--- src/rtl/csa_acc_pkg.sv ---
// rtl/csa_acc_pkg.sv - shared types, defaults and the majority helper for csa_accumulator
//   csa_state_e : control FSM state encoding
//   DEF_WIDTH/DEF_GUARD/DEF_CHUNK : default operand width, guard bits, CPA chunk width
//   maj()       : single-bit majority, the carry function of a full adder
package csa_acc_pkg;

  typedef enum logic [1:0] {
    ST_IDLE    = 2'd0,
    ST_ACCUM   = 2'd1,
    ST_RESOLVE = 2'd2,
    ST_DONE    = 2'd3
  } csa_state_e;

  localparam int DEF_WIDTH = 32;
  localparam int DEF_GUARD = 8;
  localparam int DEF_CHUNK = 8;

  function automatic logic maj(input logic a, input logic b, input logic c);
    return (a & b) | (a & c) | (b & c);
  endfunction

endpackage

--- src/rtl/csa_row.sv ---
// rtl/csa_row.sv - parametrised-width 3:2 carry-save compressor row
//   W         : vector width (>= 2)
//   a, b, c   : in  [W-1:0] three addends
//   sum       : out [W-1:0] bitwise a^b^c
//   carry     : out [W-1:0] majority shifted left by one; carry out of bit W-1 dropped
module csa_row
  import csa_acc_pkg::*;
#(
  parameter int W = 40
) (
  input  logic [W-1:0] a,
  input  logic [W-1:0] b,
  input  logic [W-1:0] c,
  output logic [W-1:0] sum,
  output logic [W-1:0] carry
);

  logic [W-2:0] maj_lo;

  assign sum = a ^ b ^ c;

  // Only bits 0..W-2 produce a carry that stays inside the vector, so the
  // top bit's majority is never computed: the result wraps mod 2^W.
  for (genvar i = 0; i < W - 1; i++) begin : g_maj
    assign maj_lo[i] = maj(a[i], b[i], c[i]);
  end

  assign carry = {maj_lo, 1'b0};

endmodule

--- src/rtl/csa_accumulator.sv ---
// rtl/csa_accumulator.sv - carry-save accumulator with chunked carry-propagate resolve
//   Optional feature: define CSA_ACC_SIGNED_EN to sign-extend operands (default zero-extends).
//   clk, rst  : in  clock, synchronous active-high reset
//   in_valid  : in  operand beat offered        in_ready : out beat accepted this cycle
//   in_data   : in  [WIDTH-1:0] operand         in_last  : in  final beat of packet
//   out_valid : out resolved sum available      out_ready: in  downstream accepts sum
//   out_data  : out [ACC_W-1:0] resolved sum    busy     : out packet in progress
module csa_accumulator
  import csa_acc_pkg::*;
#(
  parameter int WIDTH = DEF_WIDTH,
  parameter int GUARD = DEF_GUARD,
  parameter int CHUNK = DEF_CHUNK,
  localparam int ACC_W = WIDTH + GUARD
) (
  input  logic             clk,
  input  logic             rst,
  input  logic             in_valid,
  output logic             in_ready,
  input  logic [WIDTH-1:0] in_data,
  input  logic             in_last,
  output logic             out_valid,
  input  logic             out_ready,
  output logic [ACC_W-1:0] out_data,
  output logic             busy
);

  localparam int N_CHUNK = ACC_W / CHUNK;
  localparam int IDX_W   = (N_CHUNK > 1) ? $clog2(N_CHUNK) : 1;

  if ((ACC_W % CHUNK) != 0) begin : g_bad_chunk
    $error("csa_accumulator: WIDTH+GUARD must be a multiple of CHUNK");
  end

  csa_state_e       state_q, state_d;
  logic [ACC_W-1:0] s_q, s_d;
  logic [ACC_W-1:0] c_q, c_d;
  logic             cy_q, cy_d;
  logic [IDX_W-1:0] idx_q, idx_d;
  logic [ACC_W-1:0] out_data_q, out_data_d;
  logic             out_valid_q, out_valid_d;

  logic [ACC_W-1:0] x_ext;
  logic [ACC_W-1:0] s_nxt;
  logic [ACC_W-1:0] c_nxt;
  logic [CHUNK-1:0] s_chunk;
  logic [CHUNK-1:0] c_chunk;
  logic [CHUNK:0]   chunk_sum;
  logic             accept;
  logic             handshake;

`ifdef CSA_ACC_SIGNED_EN
  assign x_ext = {{GUARD{in_data[WIDTH-1]}}, in_data};
`else
  assign x_ext = {{GUARD{1'b0}}, in_data};
`endif

  csa_row #(
    .W(ACC_W)
  ) u_row (
    .a    (s_q),
    .b    (c_q),
    .c    (x_ext),
    .sum  (s_nxt),
    .carry(c_nxt)
  );

  assign in_ready  = ~rst & ((state_q == ST_IDLE) | (state_q == ST_ACCUM));
  assign busy      = (state_q != ST_IDLE);
  assign out_valid = out_valid_q;
  assign out_data  = out_data_q;

  assign accept    = in_valid & in_ready;
  assign handshake = out_valid_q & out_ready;

  // Current chunk of the carry-propagate add; the chunk carry is held in cy_q
  // so each cycle's adder is only CHUNK+1 bits wide.
  assign s_chunk   = s_q[int'(idx_q) * CHUNK +: CHUNK];
  assign c_chunk   = c_q[int'(idx_q) * CHUNK +: CHUNK];
  assign chunk_sum = {1'b0, s_chunk} + {1'b0, c_chunk} + {{CHUNK{1'b0}}, cy_q};

  always_comb begin
    state_d     = state_q;
    s_d         = s_q;
    c_d         = c_q;
    cy_d        = cy_q;
    idx_d       = idx_q;
    out_data_d  = out_data_q;
    out_valid_d = 1'b0;

    case (state_q)
      ST_IDLE, ST_ACCUM: begin
        if (accept) begin
          s_d     = s_nxt;
          c_d     = c_nxt;
          cy_d    = 1'b0;
          idx_d   = '0;
          state_d = in_last ? ST_RESOLVE : ST_ACCUM;
        end
      end
      ST_RESOLVE: begin
        out_data_d[int'(idx_q) * CHUNK +: CHUNK] = chunk_sum[CHUNK-1:0];
        cy_d = chunk_sum[CHUNK];
        if (idx_q == IDX_W'(N_CHUNK - 1)) begin
          idx_d   = '0;
          state_d = ST_DONE;
        end else begin
          idx_d = idx_q + 1'b1;
        end
      end
      ST_DONE: begin
        // out_valid is registered from the DONE state, so it appears one
        // edge after the last chunk has been written into out_data.
        if (handshake) begin
          state_d = ST_IDLE;
          s_d     = '0;
          c_d     = '0;
          cy_d    = 1'b0;
        end else begin
          out_valid_d = 1'b1;
        end
      end
      default: state_d = ST_IDLE;
    endcase
  end

  always_ff @(posedge clk) begin
    if (rst) begin
      state_q     <= ST_IDLE;
      s_q         <= '0;
      c_q         <= '0;
      cy_q        <= 1'b0;
      idx_q       <= '0;
      out_data_q  <= '0;
      out_valid_q <= 1'b0;
    end else begin
      state_q     <= state_d;
      s_q         <= s_d;
      c_q         <= c_d;
      cy_q        <= cy_d;
      idx_q       <= idx_d;
      out_data_q  <= out_data_d;
      out_valid_q <= out_valid_d;
    end
  end

endmodule

--- config.mk ---
export PLATFORM = ihp-sg13g2
export DESIGN_NAME = csa_accumulator
export DESIGN_NICKNAME = d
export VERILOG_FILES = /design/src/rtl/csa_acc_pkg.sv /design/src/rtl/csa_row.sv /design/src/rtl/csa_accumulator.sv
export SDC_FILE = /design/constraint.sdc
export NUM_CORES = 1
export LEC_CHECK = 0
export BUFFER_PORTS_ARGS = -buffer_cell sg13g2_buf_2
export CAP_MARGIN = 20
export CORE_ASPECT_RATIO = 1.5
export CORE_UTILIZATION = 50
export CTS_BUF_LIST = sg13g2_buf_2
export CTS_CLUSTER_DIAMETER = 30
export DETAILED_ROUTE_END_ITERATION = 10
export PLACE_DENSITY = 0.8
export SLEW_MARGIN = 20
export SYNTH_ARGS = -nofsm -noshare
export SYNTH_HDL_FRONTEND = slang
export SYNTH_SLANG_ARGS = --single-unit
--- constraint.sdc ---
create_clock -name clk -period 3.96 [get_ports clk]
set_input_delay 0.594 -clock clk [delete_from_list [all_inputs] [get_ports clk]]
set_output_delay 0.594 -clock clk [all_outputs]
set_load 0.01 [all_outputs]
==> results.cfg, run 1 <==
[clock_tree]
ctsLongestPathBuffers = 3
cts_resized = 0
clk_pin_slew_worst_paths_ps = 70
cts.sinks = 126
cts_hold_buf = 0
postCtsSetupRepairBufs = 0
cts_buffers = 49
cts_max_level = 5
cts_tree = built
clockRootBuffer = buf_2
clkLatencyLatePin_ps = 430

[timing]
hold_slack_ps = 299.5
rsz0062_at_grt = false
finalHoldViolations = 0
setup_viol = 0
maxSlewHeadroom_pct = 77.85
drv_fanout = 1
finalSetupTns_ps = 0
layout_setup_ws_ps = 1186
period_needed_ps = 2774
fin_skew_ps = 25.12
fin_crit_sh_pct = 70.04
maxSlewViolCount = 0
max_freq_mhz = 360.5
worst_slew_pin_slew_ps = 555.5

[run_status]
outcome = complete, but fails checks
violations = max-fanout violations

[detailed_routing]
ant_nets = 0
initialDrtViolationCount = 392
drt_pass1_iterations = 4
drt-total-wl_mm = 28.28
dr_total_vias = 6574
routed_via_density = 5.982
wl_per_cell_um = 25.74
post-route-drc-count = 0

[grt]
gr-total-overflow = 0
grt_use_total_pct = 9.740
antenna_found_initial = 0
grt_pass1_wl_mm = 43.97
grt_max_degree = 17
grt_pass1_vias = 6420

[synthesis]
yosys.area.top_type_share_pct = 45.65
synth_area_leaders = dfrbpq_1 (46%), xor2_1 (8.1%), nand2_1 (6.4%), nor2_1 (5.8%), a21oi_1 (4.8%)
avgSynthCellArea_um2 = 15.83
yosysTopAreaCell = dfrbpq_1
ys_warn_count = 1
ys_ff_latch = 126
syn_area_um2 = 13520
seq_area_frac_synth_pct = 45.65
syn_inst = 854
ys_types = 33
synth_ff_type = dfrbpq_1

[worst_setup_path]
crit_end = out_data[39]
worstSetupEndpointType = flip-flop
ff2ff_setup_slack_ps = 1190
reg2regPathDepth = 12
cp_max_fo = 8
worstReg2RegStart = idx_q[2]
arrival_ps = 3060
crit_start = idx_q[2]
critPathLaunchType = flip-flop
regToRegEndpoint = out_data[39]
path_class = reg -> reg
crit_required_ps = 4250

[final_layout]
fill_cells = 1473
n_antenna_cell = 0
area_growth_pct = 13.24
layout-drive-gt1-share_pct = 12.37
layout.nets = 1136
multi_input_area_um2 = 6601
regArea_um2 = 6173

[die]
start_util_pct = 51.37
num_io_pins = 80
dieArea_um2 = 40020
die_h_um = 236.4
num_tap_cells = 0
std_cell_rows = 52
coreArea_um2 = 26320
die_w_um = 169.3

[placement]
portBuffers = 79
dpl.hpwl_mm = 21.96
dp_slack_ps = 1326
place_congestion = 0.4938

[min_path]
hp-class = reg -> reg

[power_and_ir_drop]
leakage_nw = 741.6
p_per_area_nw_per_um2 = 178.1
peakVddDrop_mv = 1.303

[job]
max_cap_viol_count = 0
## critical path: stages (launching register included)
cell	delay, ps
dfrbpq_1	260
buf_1	150
buf_1	180
buf_1	210
nor2_2	60
buf_1	140
a221oi_1	310
a22oi_1	140
a221oi_1	480
nor4_1	190
nor4_2	290
a22oi_1	140
a21oi_2	90
## metrics by stage
stage,instances,power (W),utilization [%],cell area [µm²]
6_report,1099,0.002728,58.17,15310
5_1_grt,1099,0.002835,58.17,15310
4_1_cts,1099,0.002729,58.17,15310
3_5_place_dp,1048,0.002179,56.44,14860
3_3_place_gp,1048,0.002169,56.44,14860
2_1_floorplan,979,0.002081,-,14430
## kinds of logic (layout without fill, tap and decap cells)
| kind of cell | Yosys count | count (layout) | share of synthesized area (%) |
|---|---|---|---|
| xor+xnor | 85 | 85 | 9.124 |
| simple gates | 344 | 344 | 21.09 |
| buf+inv | 75 | 195 | 5.488 |
| mux | 24 | 24 | 3.516 |
| other cells | 1 | 126 | 0.05367 |
| compound gates | 199 | 199 | 15.08 |
| flops | 126 | 126 | 45.65 |
## area by class of cell
| class | count | share of cell area (%) |
|---|---|---|
| multi-input cells | 652 | 43.10 |
| flip-flops and latches | 126 | 40.31 |
| repair buffers | 134 | 7.287 |
| tie cells | 126 | 5.972 |
| clock buffers | 49 | 2.903 |
| inverters | 10 | 0.3555 |
| clock inverters | 2 | 0.07109 |
## power by group
| part | internal (W) | switching [W] | total, W |
|---|---|---|---|
| clock | 0.000244 | 0.000326 | 0.000571 |
| combinational | 0.000120 | 0.000194 | 0.000314 |
| sequential | 0.00179 | 0.0000508 | 0.00184 |
| total | 0.00216 | 0.000571 | 0.00273 |
## metal layers
metal | routed length [µm] | part of all wire [%] | GRT usage, %
Metal2 | 14730 | 52 | 25.74
Metal3 | 11200 | 40 | 13.54
Metal4 | 2287 | 8.1 | 1.217
Metal5 | 67 | 0.24 | 0
## cells in the mapped netlist (12+ instances only)
cell	count
o21ai_1	58
mux2_1	22
and2_1	19
a21o_1	37
nand2_1	120
a22oi_1	22
buf_1	51
nand2b_1	12
a21oi_1	71
xor2_1	75
dfrbpq_1	126
nand3_1	26
nor2_1	108
## placed cells by master, fill, tap and decap left out, types with 37 or more instances in the layout
| cell type | n |
|---|---|
| buf_2 | 128 |
| dfrbpq_1 | 126 |
| tiehi | 126 |
| nand2_1 | 120 |
| nor2_1 | 108 |
| xor2_1 | 75 |
| a21oi_1 | 71 |
| o21ai_1 | 58 |
| buf_1 | 55 |
| a21o_1 | 37 |
## flip-flops by register name, indices dropped and copies added (netlist names)
name	count
c_q	39
state_q	2
cy_q	1
out_data	40
out_valid	1
idx_q	3
s_q	40
## worst min-delay path by stage
stage	start	end	slack, ps	depth (start not counted)
floorplan	c_q[39]	c_q[39]	270	2
global placement	out_data[37]	out_data[37]	280	2
detailed placement	out_data[37]	out_data[37]	290	2
CTS	out_data[37]	out_data[37]	300	2
global route	out_data[17]	out_data[17]	320	2
finish	out_data[37]	out_data[37]	300	2
No activity file was read; power rests on OpenSTA's default activity.
==> run 2, diff against run 1 <==
==> constraint.sdc (replaced) <==
create_clock -name clk -period 2.85 [get_ports clk]
set_input_delay 0.4275 -clock clk [delete_from_list [all_inputs] [get_ports clk]]
set_output_delay 0.4275 -clock clk [all_outputs]
set_load 0.01 [all_outputs]
==> run 2 against run 1 <==
Net effect: the run still ends with max-fanout violations unresolved; clock skew up 3.9 ps; highest routed layer unchanged; largest cell class unchanged; register-to-register slack worse by 780 ps; global-route usage is 0.094 points lower; core utilization rose by 0.12 points; fmax up 13%; worst hold slack got worse by 79 ps; flip-flop and latch count unchanged; via count shrank 1.2%; sequential power rose by 39%; design area up 0.20%.
==> results.cfg, run 2 (same netlist as run 1, synthesis figures left out) <==
[placement]
placed_cells = 1052
place_congestion = 0.4763
dpl.hpwl_mm = 22.08
portBuffers = 79
dp_slack_ps = 481.6

[detailed_routing]
wl_per_cell_um = 25.35
dr_total_vias = 6497
ant_nets = 0
drt-total-wl_mm = 27.96
drt_pass1_iterations = 4
routed_via_density = 5.890
post-route-drc-count = 0
initialDrtViolationCount = 378

[final_layout]
final_common_cell = buf_2
area_growth_pct = 13.47
regArea_um2 = 6173
fill_cells = 1468
layout-drive-gt1-share_pct = 12.42
fin_util_pct = 58.29
final_cells = 1103
layout_common_cells = buf_2 (129), dfrbpq_1 (126), tiehi (126)
n_antenna_cell = 0
multi_input_area_um2 = 6601
layout.nets = 1140

[clock_tree]
clkLatencyLatePin_ps = 430
cts_max_level = 5
cts.sinks = 126
cts_tree = built
clockRootBuffer = buf_2
clk_pin_slew_worst_paths_ps = 70
ctsLongestPathBuffers = 3
cts_hold_buf = 0
cts_resized = 0
cts_buffers = 49
postCtsSetupRepairBufs = 0

[worst_setup_path]
regToRegEndpoint = out_data[6]
arrival_ps = 2740
reg2regPathDepth = 11
path_class = reg -> reg
critPathLaunchType = flip-flop
cp_max_fo = 8
worstSetupEndpointType = flip-flop
ff2ff_setup_slack_ps = 400
worstReg2RegStart = idx_q[1]
crit_required_ps = 3150

[timing]
fin_skew_ps = 29.06
period_needed_ps = 2446
finalSetupTns_ps = 0
worst_slew_pin_slew_ps = 518.8
fin_crit_sh_pct = 85.81
rsz0062_at_grt = false
layout_setup_ws_ps = 404.4
maxSlewViolCount = 0
finalHoldViolations = 0
max_freq_mhz = 408.9
setup_viol = 0
hold_slack_ps = 221.0
maxSlewHeadroom_pct = 79.31
drv_fanout = 1

[min_path]
min-delay-start = in_data[0]
hp-class = in -> reg
holdPathEnd = c_q[1]
holdPathStages = 3

[run_status]
outcome = complete, but fails checks
violations = max-fanout violations

[job]
max_cap_viol_count = 0

[power_and_ir_drop]
peakVddDrop_mv = 6.164
p_per_area_nw_per_um2 = 247.0
leakage_nw = 738.9

[die]
die_w_um = 169.3
start_util_pct = 51.37
num_io_pins = 80
dieArea_um2 = 40020
std_cell_rows = 52
num_tap_cells = 0
coreArea_um2 = 26320
die_h_um = 236.4

[grt]
grt_max_degree = 17
grt_pass1_vias = 6496
grt_pass1_wl_mm = 43.65
gr-total-overflow = 0
grt_use_total_pct = 9.645
antenna_found_initial = 0
==> run 2: cell types whose count changed in the layout (fill, tap and decap cells not counted) <==
cell,before,now
buf_2,128,129
buf_1,55,58
==> run 2: power by group <==
group / total, W / internal (W) / switching, W
combinational: 0.000435 / 0.000168 / 0.000267
clock: 0.000792 / 0.000339 / 0.000453
sequential: 0.00256 / 0.00249 / 0.0000714
==> run 2: worst max-delay path, cell delays in order, from the launching register on <==
cell and delay [ps]:
dfrbpq_1 270, buf_1 230, inv_1 220, and3_1 130, a221oi_1 140, o21ai_1 170, a221oi_1 470, o21ai_1 190
nand4_1 120, buf_1 170, nand4_1 140, nand3_1 60
==> run 2: per-layer routing <==
metal	track usage [%]	routed length, µm	vias to the layer above
Metal2	25.60	14880	2899
Metal1	-	-	3357
Metal5	0	48	-
Metal3	13.39	11090	228
Metal4	1.115	1945	13
==> run 2: metrics by stage <==
stage | total power, W | area [µm²]
floorplan | 0.002891 | 14430
global placement | 0.003013 | 14890
detailed placement | 0.003025 | 14890
CTS | 0.003788 | 15340
global route | 0.003932 | 15340
finish | 0.003789 | 15340
==> run 2: final cells by class <==
type | count | share of cell area, %
Multi-Input combinational cell | 652 | 43.02
Inverter | 10 | 0.3547
Tie cell | 126 | 5.960
Timing Repair Buffer | 138 | 7.473
Sequential cell | 126 | 40.23
Clock inverter | 2 | 0.07095
Clock buffer | 49 | 2.897
==> run 2: worst max path at each step <==
stage / startpoint / end / cells past startpoint
floorplan: rst / s_q[19] / 11
detailed placement: idx_q[0] / out_data[30] / 12
global placement: idx_q[0] / out_data[22] / 12
finish: idx_q[1] / out_data[6] / 11
CTS: idx_q[1] / out_data[6] / 11
global route: idx_q[1] / out_data[14] / 11
==> run 3, diff against run 2 <==
--- a/config.mk
+++ b/config.mk
@@ -9,9 +9,8 @@
 export CAP_MARGIN = 20
 export CORE_ASPECT_RATIO = 1.5
 export CORE_UTILIZATION = 50
-export CTS_BUF_LIST = sg13g2_buf_2
-export CTS_CLUSTER_DIAMETER = 30
 export DETAILED_ROUTE_END_ITERATION = 10
+export HOLD_SLACK_MARGIN = 0.1
 export PLACE_DENSITY = 0.8
 export SLEW_MARGIN = 20
 export SYNTH_ARGS = -nofsm -noshare
==> run 3 against run 2 <==
Net effect: the flow still finishes with violations (max-fanout violations); worst hold slack gained 59 ps; die area is the same; sequential share of layout area shrank 2.6 points; setup slack gained 32 ps; power grew 41%; critical path depth grew 1; sequential power is essentially flat; design area grew 6.9%; first-iteration DRC count grew 2.1%; fmax grew 1.3%; core utilization grew 4.0 points; critical path type unchanged; highest routed layer is now Metal4.
==> results.cfg, run 3 (same netlist as run 1, synthesis figures left out) <==
[die]
num_io_pins = 80
num_tap_cells = 0
dieArea_um2 = 40020
start_util_pct = 51.37
die_w_um = 169.3
coreArea_um2 = 26320
std_cell_rows = 52
die_h_um = 236.4

[clock_tree]
ctsLongestPathBuffers = 3
cts_hold_buf = 0
postCtsSetupRepairBufs = 0
cts_tree = built
clockRootBuffer = buf_8
cts.sinks = 126
clk_pin_slew_worst_paths_ps = 30
clkLatencyLatePin_ps = 370
cts_buffers = 49
cts_max_level = 5
cts_resized = 0

[timing]
setup_viol = 0
fin_skew_ps = 14.31
worst_slew_pin_slew_ps = 529.8
period_needed_ps = 2413
fin_crit_sh_pct = 84.68
maxSlewHeadroom_pct = 78.87
finalSetupTns_ps = 0
maxSlewViolCount = 0
hold_slack_ps = 279.8
drv_fanout = 1
rsz0062_at_grt = false
max_freq_mhz = 414.4
finalHoldViolations = 0

[grt]
grt_pass1_wl_mm = 44.49
antenna_found_initial = 0
grt_max_degree = 17
gr-max-usage-layer = Metal2
grt_use_total_pct = 9.894
grt_use_metal4_pct = 1.115
gr-total-overflow = 0
grt_pass1_vias = 6465
metal2_usage_pct = 26.61
use_metal3_pct = 13.49

[final_layout]
final_cells = 1103
n_antenna_cell = 0
area_growth_pct = 21.31
multi_input_area_um2 = 6601
fill_cells = 1372
layout_common_cells = dfrbpq_1 (126), tiehi (126), nand2_1 (120)
regArea_um2 = 6173
layout.nets = 1140
layout-drive-gt1-share_pct = 12.42

[power_and_ir_drop]
pwr-share-clk_pct = 43.6
p_seq_share_pct = 48.3
combPwrFrac_pct = 8.2
leakage_nw = 711.4
p_per_area_nw_per_um2 = 325.9
peakVddDrop_mv = 9.007
switching_share_pct = 18.84
power_w = 0.005347
p_int_w = 0.004339
switching_power_w = 0.001007

[placement]
place_congestion = 0.4763
placed_cells = 1052
dpl.hpwl_mm = 22.08
portBuffers = 79

[worst_setup_path]
cp_max_fo = 7
path_class = reg -> reg
critPathLaunchType = flip-flop
worstSetupEndpointType = flip-flop
crit_start = idx_q[0]
worstReg2RegStart = idx_q[0]
crit_required_ps = 3090
arrival_ps = 2660

[run_status]
violations = max-fanout violations
outcome = complete, but fails checks

[detailed_routing]
dr_total_vias = 6592
routed_via_density = 5.976
wl_per_cell_um = 25.98
initialDrtViolationCount = 386
drt_pass1_iterations = 5
drt-total-wl_mm = 28.65
ant_nets = 0
post-route-drc-count = 0

[min_path]
hp-class = in -> reg
min-delay-start = in_data[0]

[job]
max_cap_viol_count = 0
run 3: power by group through the flow:
stage               logic (W)  registers, W  clock network [W]
global placement     0.000417       0.00260                  0
global route         0.000483       0.00259            0.00244
CTS                  0.000430       0.00258            0.00235
detailed placement   0.000426       0.00260                  0
finish               0.000437       0.00258            0.00233
floorplan            0.000327       0.00256                  0
run 3: layout make-up:
cell class / instances / area share, %
Clock buffer: 49 / 9.169
Clock inverter: 2 / 0.06636
Sequential cell: 126 / 37.63
Timing Repair Buffer: 138 / 6.990
Multi-Input combinational cell: 652 / 40.24
Inverter: 10 / 0.3318
Tie cell: 126 / 5.575
run 3: metrics by stage:
step,utilization [%],setup WS [ps],cell area (µm²)
global placement,56.56,590.3,14890
CTS,62.32,492.8,16400
finish,62.32,436.7,16400
floorplan,-,1138,14430
detailed placement,56.56,481.6,14890
global route,62.32,170.0,16400
run 3: worst paths after layout:
check,endpoint,slack (ps),cells after the start
worst min register to register,out_data[33],290,2
worst max register to register,out_data[6],440,12
worst max-delay path,out_data[6],440,12
worst min-delay path,c_q[1],280,3
run 3: routing by layer:
layer	up-vias	wire, µm
Metal3	281	11080
Metal5	-	0
Metal4	0	2133
Metal1	3378	-
Metal2	2933	15440
run 3: worst max-delay path: stages (launching register included):
cell      delay, ps
dfrbpq_1        230
buf_1           190
buf_1           210
nand3b_1        120
a21oi_1          70
a221oi_1        220
nand2_1         100
a221oi_1        470
o21ai_1         190
nand4_1         120
buf_1           160
nand4_1         130
nand3_1          70
